[src/rtl/serial_adder.sv]
// ---------------------------------------------------------------------------
// serial_adder : digit-serial add/subtract, DIGIT bits per clock, LSB first
// Rev 1.0
// ---------------------------------------------------------------------------
`timescale 1ns/1ps
`default_nettype none

module serial_adder #(
  parameter int WIDTH = 16,
  parameter int DIGIT = 4
) (
  input  logic             clk,
  input  logic             rst_n,
  input  logic             start_i,
  input  logic             sub_i,
  input  logic [WIDTH-1:0] A_i,
  input  logic [WIDTH-1:0] B_i,
  input  logic             Cin_i,
  output logic             busy_o,
  output logic             done_o,
  output logic [WIDTH-1:0] Sum_o,
  output logic             Cout_o,
  output logic             Ovf_o
);

  localparam int N  = (DIGIT >= 1) ? WIDTH / DIGIT : 1;
  localparam int CW = (N > 1) ? $clog2(N) : 1;

  generate
    if (DIGIT < 1) begin : g_bad_digit
      $error("serial_adder: DIGIT must be at least 1");
    end else if (WIDTH % DIGIT != 0) begin : g_bad_ratio
      $error("serial_adder: WIDTH must be a multiple of DIGIT");
    end
  endgenerate

  typedef enum logic [1:0] {
    S_IDLE = 2'd0,
    S_RUN  = 2'd1,
    S_DONE = 2'd2
  } state_t;

  state_t             state_q;
  logic [WIDTH-1:0]   a_q;
  logic [WIDTH-1:0]   b_q;
  logic               carry_q;
  logic [CW-1:0]      cnt_q;
  logic               busy_q;
  logic               done_q;
  logic [WIDTH-1:0]   sum_q;
  logic               cout_q;
  logic               ovf_q;

  logic [DIGIT:0]     slice_d;
  logic [WIDTH-1:0]   a_d;
  logic [WIDTH-1:0]   b_d;
  logic               last_d;
  logic               ovf_d;

  assign slice_d = {1'b0, a_q[DIGIT-1:0]} + {1'b0, b_q[DIGIT-1:0]}
                 + {{DIGIT{1'b0}}, carry_q};
  assign last_d  = (cnt_q == CW'(N - 1));
  // Carry into the MSB is recovered as a ^ b ^ sum at that bit.
  assign ovf_d   = a_q[DIGIT-1] ^ b_q[DIGIT-1] ^ slice_d[DIGIT-1] ^ slice_d[DIGIT];

  // The operand-A register doubles as the result register: each slice sum
  // enters at the top while consumed bits leave at the bottom.
  generate
    if (DIGIT == WIDTH) begin : g_one_slice
      assign a_d = slice_d[DIGIT-1:0];
      assign b_d = '0;
    end else begin : g_multi_slice
      assign a_d = {slice_d[DIGIT-1:0], a_q[WIDTH-1:DIGIT]};
      assign b_d = {{DIGIT{1'b0}}, b_q[WIDTH-1:DIGIT]};
    end
  endgenerate

  always_ff @(posedge clk or negedge rst_n) begin
    if (!rst_n) begin
      state_q <= S_IDLE;
      a_q     <= '0;
      b_q     <= '0;
      carry_q <= 1'b0;
      cnt_q   <= '0;
      busy_q  <= 1'b0;
      done_q  <= 1'b0;
      sum_q   <= '0;
      cout_q  <= 1'b0;
      ovf_q   <= 1'b0;
    end else begin
      case (state_q)
        S_RUN: begin
          a_q     <= a_d;
          b_q     <= b_d;
          carry_q <= slice_d[DIGIT];
          cnt_q   <= cnt_q + CW'(1);
          if (last_d) begin
            state_q <= S_DONE;
            busy_q  <= 1'b0;
            done_q  <= 1'b1;
            cnt_q   <= '0;
            sum_q   <= a_d;
            cout_q  <= slice_d[DIGIT];
            ovf_q   <= ovf_d;
          end
        end
        default: begin
          if (start_i) begin
            state_q <= S_RUN;
            a_q     <= A_i;
            b_q     <= sub_i ? ~B_i : B_i;
            carry_q <= sub_i ? ~Cin_i : Cin_i;
            cnt_q   <= '0;
            busy_q  <= 1'b1;
            done_q  <= 1'b0;
          end else begin
            state_q <= S_IDLE;
            busy_q  <= 1'b0;
            done_q  <= 1'b0;
          end
        end
      endcase
    end
  end

  assign busy_o = busy_q;
  assign done_o = done_q;
  assign Sum_o  = sum_q;
  assign Cout_o = cout_q;
  assign Ovf_o  = ovf_q;

endmodule

`default_nettype wire

[config.mk]
export PLATFORM = asap7
export DESIGN_NAME = serial_adder
export DESIGN_NICKNAME = d
export VERILOG_FILES = /design/src/rtl/serial_adder.sv
export SDC_FILE = /design/constraint.sdc
export NUM_CORES = 1
export LEC_CHECK = 0
export BUFFER_PORTS_ARGS = -buffer_cell BUFx2_ASAP7_75t_R
export CORE_ASPECT_RATIO = 1.2
export CORE_MARGIN = 0.75
export CORE_UTILIZATION = 57
export CORNER = TC
export CTS_BUF_LIST = BUFx16f_ASAP7_75t_R
export CTS_CLUSTER_DIAMETER = 25
export CTS_CLUSTER_SIZE = 30
export DETAILED_ROUTE_END_ITERATION = 16
export GPL_ROUTABILITY_DRIVEN = 0
export MAX_ROUTING_LAYER = M5
export PLACE_DENSITY = 0.81
export SLEW_MARGIN = 5
export SYNTH_ARGS = -nofsm -noshare
export SYNTH_HDL_FRONTEND = slang
export SYNTH_SLANG_ARGS = --single-unit
[constraint.sdc]
# times in ps, capacitances in fF
create_clock -name clk -period 400 [get_ports clk]
set_clock_uncertainty 10 [all_clocks]
set_input_delay 0 -clock clk [delete_from_list [all_inputs] [get_ports clk]]
set_output_delay 0 -clock clk [all_outputs]
set_load 10 [all_outputs]
==> qor.yml, run 1 <==
placed_design:
  placed_area_um2: 50.8
  portBuffers: 56
  dpl.cell_count: 455
  dpl.hpwl_um: 525
cts:
  cts_sinks: 55
  cts_max_path_buffers: 2
  post_cts_resized: 0
  cts_tree: "done"
  root_buffer: "BUFx16f"
  cts_buffers: 5
  postCtsSetupBuffers: 0
  cts.clk_slew.worst_paths_ps: 14
  ctsHtreeMaxLevel: 2
  worstSkewPairLatency_ps: 42
logic_synthesis:
  yosys_most_used_dff: "DFFASRHQNx1"
  async_flop_share: 1.00
  avgSynthCellArea_um2: 0.151
  ys_warn_count: 1
  synthDominantCellAreaShare: 0.472
  synth_comb_area_leader: "compound AO/OA/AOI/OAI gates"
  synth_cell_types: 31
  synth-xor-area-share: 0.0769
  seq_area_frac_synth: 0.472
  synthAdderAreaFrac: 0.0182
  syn_inst: 293
  synth_compound_area_frac: 0.215
  ys_top_cells_by_area: "DFFASRHQNx1, NAND2x1, OA211x2"
  yosys.area.top_type: "DFFASRHQNx1"
  synthSimpleGateAreaFrac: 0.126
  synth_area_um2: 44.2
  synth-seq-cells: 55
route:
  drc: 0
  avgRoutedWirePerCell_um: 1.56
  drtIter0Drc: 99
  dr.pass1.iters: 4
  wl_m2_um: 256
  via_per_inst: 6.11
  wl_um: 749
  dr_wl_m3_um: 416
  postRouteAntennaNets: 0
  wl_m4_um: 53
  vias: 2925
global_route:
  grt-ovfl-total: 0
  grt_pass1_vias: 2866
  grt_pass1_wl_um: 1260
  grtUsageTotal: 0.119
  grt_max_degree: 56
power_and_ir_drop:
  ir_drop_mv: 5.05
  power.density_nw_per_um2: 18700
  leakage_nw: 35.2
finish:
  syn_to_final_growth_pct: 21.8
  final_area_um2: 53.8
  drive_gt1_frac: 0.394
  finalNonFillerCells: 479
  post-route-util: 0.712
  layout_commonest_cell: "BUFx2"
  final_nets: 447
  layout_common_cells: "BUFx2, DFFASRHQNx1, TIEHIx1, NAND2x1, INVx1"
  antennaDiodeCount: 0
floorplanning:
  die_x_um: 9.54
  dieArea_um2: 106
  rows: 35
  io_pins: 57
  initial_core_util: 0.585
  coreArea_um2: 75.5
  fp.dieH_um: 11.1
status:
  violations: "negative hold slack"
  status: "finished with violations"
critical_path:
  path_max_fanout: 4
  r2r_setup_slack_ps: 94
  required_ps: 412
  arrival_ps: 318
  timing.rr.start: "a_q[0]"
  reg2reg_depth: 7
  r2r_end: "Sum_o[14]"
  start_kind: "flip-flop"
  path_class: "flip-flop to flip-flop"
  end_kind: "flip-flop"
timing:
  hold_viol: 19
  fin_crit_sh: 0.765
  fin_hold_ws_ps: -8.68
  drv_slew: 0
  tightest_slew_ps: 251
  clock.fmax_mhz: 3270
  fin_tns_setup_ps: 0
  period_minus_slack_ps: 306
  maxSlewHeadroom: 0.216
  setup_viol: 0
  rsz0062_at_grt: "no"
job:
  max_cap_violations: 0
min_path:
  holdCritPathClass: "input port to asynchronous set/reset pin"
==> kinds of logic after synthesis <==
group | Yosys count
AO/OA/AOI/OAI | 86
XOR/XNOR | 21
adder cells (fa/ha/maj) | 5
buffers and inverters | 63
flip-flops | 55
other | 1
AND/OR/NAND/NOR | 62
==> final cells by class <==
| type | count | area (µm²) |
|---|---|---|
| clock buffer | 5 | 1.60 |
| timing repair buffer | 73 | 5.39 |
| sequential | 55 | 20.8 |
| fill | 399 | 21.7 |
| clock inverter | 3 | 0.190 |
| multi-input combinational | 174 | 19.3 |
| inverter | 44 | 2.04 |
| tap | 70 | 2.04 |
| tie | 55 | 2.41 |
==> timing repair <==
action                                  in CTS  in global routing
endpoints found under the setup margin       0                  0
hold buffers                                15                  1
endpoints found under the hold margin       15                  1
==> cell usage after synthesis, types with 5 or more instances <==
library cell	number
OA211x2	33
OA21x2	14
XNOR2x2	18
NAND2x1	51
AOI21x1	16
BUFx2	11
BUFx6f	5
DFFASRHQNx1	55
INVx1	41
AO21x1	17
==> where the power goes <==
group	total (mW)	internal (mW)	switching [mW]	leakage, nW
combinational	0.523	0.216	0.308	22.7
sequential	0.335	0.278	0.0564	9.74
clock	0.148	0.0888	0.0594	2.74
total	1.01	0.583	0.424	35.2
==> layer usage <==
| metal | track usage | vias to the layer above | share of wire |
|---|---|---|---|
| M7 | - | - | 0 |
| M6 | - | 0 | 0 |
| M5 | 0.0277 | 0 | 0.031 |
| M4 | 0.0193 | 32 | 0.071 |
| M3 | 0.196 | 157 | 0.56 |
| M2 | 0.203 | 1621 | 0.34 |
| M1 | - | 1115 | - |
==> flip-flops by register name, summed over array words and instances, names as in the netlist <==
register / count
cnt_q: 2
carry_q: 1
Ovf_o: 1
Cout_o: 1
a_q: 16
state_q: 2
b_q: 16
Sum_o: 16
==> how the worst max path moves through the flow <==
stage | from | endpoint | slack [ps]
4_1_cts | a_q[0] | Sum_o[14] | 93
3_3_place_gp | a_q[0] | Sum_o[14] | 105
6_report | a_q[0] | Sum_o[14] | 94
5_1_grt | a_q[0] | Sum_o[14] | 86
3_5_place_dp | b_q[0] | Sum_o[14] | 99
2_1_floorplan | b_q[0] | Sum_o[14] | 111
==> worst max-delay path, cell delays in order, from the launching register on <==
cell and delay [ps]:
DFFASRHQNx1 60, INVx1 20, FAx1 31, FAx1 54, XNOR2x2 47, XNOR2x2 31, AND2x4 19, AO21x2 15
==> metrics by stage <==
stage	power, mW	setup slack [ps]
after floorplan	0.798	111
after global placement	0.851	105
after detailed placement	0.859	98.6
after CTS	1.01	93.2
after global routing	1.04	86.0
final	1.01	93.9
Power figures use the tool's default switching activity.
==> inputs of run 2 (changes only) <==
==> constraint.sdc (replaced) <==
# times in ps, capacitances in fF
create_clock -name clk -period 292 [get_ports clk]
set_clock_uncertainty 10 [all_clocks]
set_input_delay 0 -clock clk [delete_from_list [all_inputs] [get_ports clk]]
set_output_delay 0 -clock clk [all_outputs]
set_load 10 [all_outputs]
==> run 2 against run 1 <==
Net effect: the flow still finishes with violations (negative hold slack); maximum frequency up 6.5%; sequential power increased by 38%; sequential cell count did not move; total power is 40% higher; routed wire length up 2.4%; non-clock buffer count grew 6; critical path type unchanged; critical endpoint unchanged.
==> qor.yml, run 2 (synthesis gave the netlist of run 1 again) <==
status:
  status: "finished with violations"
  violations: "negative hold slack"
route:
  postRouteAntennaNets: 0  # unchanged
  wl_m2_um: 264  # +3.1%
  drc: 0  # unchanged
  wl_m4_um: 55  # +3.8%
  dr.pass1.iters: 4  # unchanged
  avgRoutedWirePerCell_um: 1.58  # +1.1%
  vias: 2965  # +1.4%
  via_per_inst: 6.11  # +0.11%
  dr_wl_m3_um: 420  # +0.96%
  drtIter0Drc: 60  # -39%
  wl_um: 767  # +2.4%
finish:
  final_nets: 453  # +1.3%
  finalNonFillerCells: 485  # +1.3%
  layout_commonest_cell: "BUFx2"
  syn_to_final_growth_pct: 23.2
  antennaDiodeCount: 0  # unchanged
  layout_common_cells: "BUFx2, DFFASRHQNx1, TIEHIx1, NAND2x1, INVx1"
  drive_gt1_frac: 0.407  # +0.0136
cts:
  root_buffer: "BUFx16f"
  ctsHtreeMaxLevel: 2  # unchanged
  worstSkewPairLatency_ps: 41  # about the same
  cts_buffers: 5  # unchanged
  cts_sinks: 55  # unchanged
  cts.clk_slew.worst_paths_ps: 13  # about the same
  cts_tree: "done"
  cts_max_path_buffers: 2  # unchanged
power_and_ir_drop:
  total_power_mw: 1.41  # +40%
  p_seq_frac: 0.327  # -0.006
  power.density_nw_per_um2: 25900  # +39%
  switchingPower_mw: 0.592  # +40%
  leakage_nw: 36.1  # +2.5%
  intPower_mw: 0.820  # +41%
  switching_share: 0.419  # -0.00162
  p_clk_frac: 0.148  # about the same
  ir_drop_mv: 6.28  # +24%
  p_comb_frac: 0.525  # +0.005
timing:
  tightest_slew_ps: 236  # -15.0 ps
  clock.fmax_mhz: 3480  # +6.5%
  fin_crit_sh: 0.984  # +0.219
  drv_slew: 0  # unchanged
  setup_viol: 0  # unchanged
  period_minus_slack_ps: 287  # -18.7 ps
  maxSlewHeadroom: 0.263  # +0.0470
  hold_viol: 1  # -18
  rsz0062_at_grt: "yes"
  fin_hold_ws_ps: -0.185  # +8.50 ps
  fin_tns_setup_ps: 0  # unchanged
min_path:
  worstHoldStart: "A_i[14]"
  holdCritPathClass: "input port to flip-flop"
  hold_depth: 3
floorplanning:
  fp.dieH_um: 11.1  # unchanged
  die_x_um: 9.54  # unchanged
  initial_core_util: 0.585  # unchanged
  dieArea_um2: 106  # unchanged
  rows: 35  # unchanged
  io_pins: 57  # unchanged
  coreArea_um2: 75.5  # unchanged
global_route:
  grtUsageTotal: 0.121  # +0.00178
  grt_pass1_vias: 2897  # +1.1%
  grt_max_degree: 65  # +16%
  grt_pass1_wl_um: 1280  # +1.4%
  grt-ovfl-total: 0  # unchanged
critical_path:
  path_class: "flip-flop to flip-flop"
  timing.rr.start: "b_q[0]"
  reg2reg_depth: 7  # unchanged
  start_kind: "flip-flop"
  startpoint: "b_q[0]"
  end_kind: "flip-flop"
  required_ps: 305  # -107 ps
  arrival_ps: 301  # -17 ps
  path_max_fanout: 3  # -1
job:
  max_cap_violations: 0  # unchanged
placed_design:
  dpl.hpwl_um: 537  # +2.2%
  dpl.cell_count: 460  # +1.1%
  portBuffers: 56  # unchanged
[run 2: changes by cell type in the layout (fill, tap and decap cells not counted)]
cell / delta
INVx1: -2
BUFx3: +6
INVx4: +1
INVx2: +1
INVx5: +1
INVx3: -1
[run 2: what timing repair did]
item,CTS,global route
pin swaps,2,2
endpoints found under the setup margin,2,2
hold buffers,16,0
hold endpoints to repair,21,0
setup buffers,1,0
gates resized for setup,1,1
[run 2: stage by stage]
stage	utilization	setup WS, ps	instance area (µm²)	hold slack [ps]
6_report	0.720	4.53	54.4	-0.185
5_1_grt	0.720	-4.49	54.4	1.31
4_1_cts	0.720	0.866	54.4	0.638
3_5_place_dp	0.679	0.855	51.3	33.7
3_3_place_gp	0.679	8.21	51.3	33.7
2_1_floorplan	-	3.36	46.5	-31.2
[run 2: final timing paths]
| kind | to | slack, ps |
|---|---|---|
| setup reg to reg | Sum_o[14] | 5 |
| max in group asynchronous | a_q[15] | 212 |
| min in group asynchronous | Sum_o[8] | 11 |
| setup / recovery | Sum_o[14] | 5 |
| hold reg to reg | a_q[2] | 52 |
| hold / removal | a_q[14] | -0.2 |
[run 2: layer usage]
layer / vias up / GRT usage / share of wire
M1: 1127 / - / -
M2: 1646 / 0.196 / 0.34
M3: 159 / 0.207 / 0.55
M4: 33 / 0.0197 / 0.072
M5: 0 / 0.0273 / 0.034
M6: 0 / - / 0
M7: - / - / 0
[run 2: power by group through the flow]
stage	Sequential, mW	Combinational, mW	Clock (mW)
6_report	0.462	0.741	0.209
3_3_place_gp	0.462	0.723	0
4_1_cts	0.461	0.743	0.210
2_1_floorplan	0.452	0.641	0
5_1_grt	0.468	0.769	0.215
3_5_place_dp	0.465	0.731	0
[run 2: cell type report]
class	instances	area, µm²
fill	413	21.1
multi-input combinational	174	19.3
tie	55	2.41
inverter	44	2.07
tap	70	2.04
clock buffer	5	1.60
clock inverter	3	0.248
sequential	55	20.8
timing repair buffer	79	5.92
[run 2: critical path: stages, from the launching register on]
cell         delay [ps]
DFFASRHQNx1          60
INVx2                16
FAx1                 30
FAx1                 44
XNOR2x2              44
XNOR2x2              31
AND2x4               19
AO21x2               15
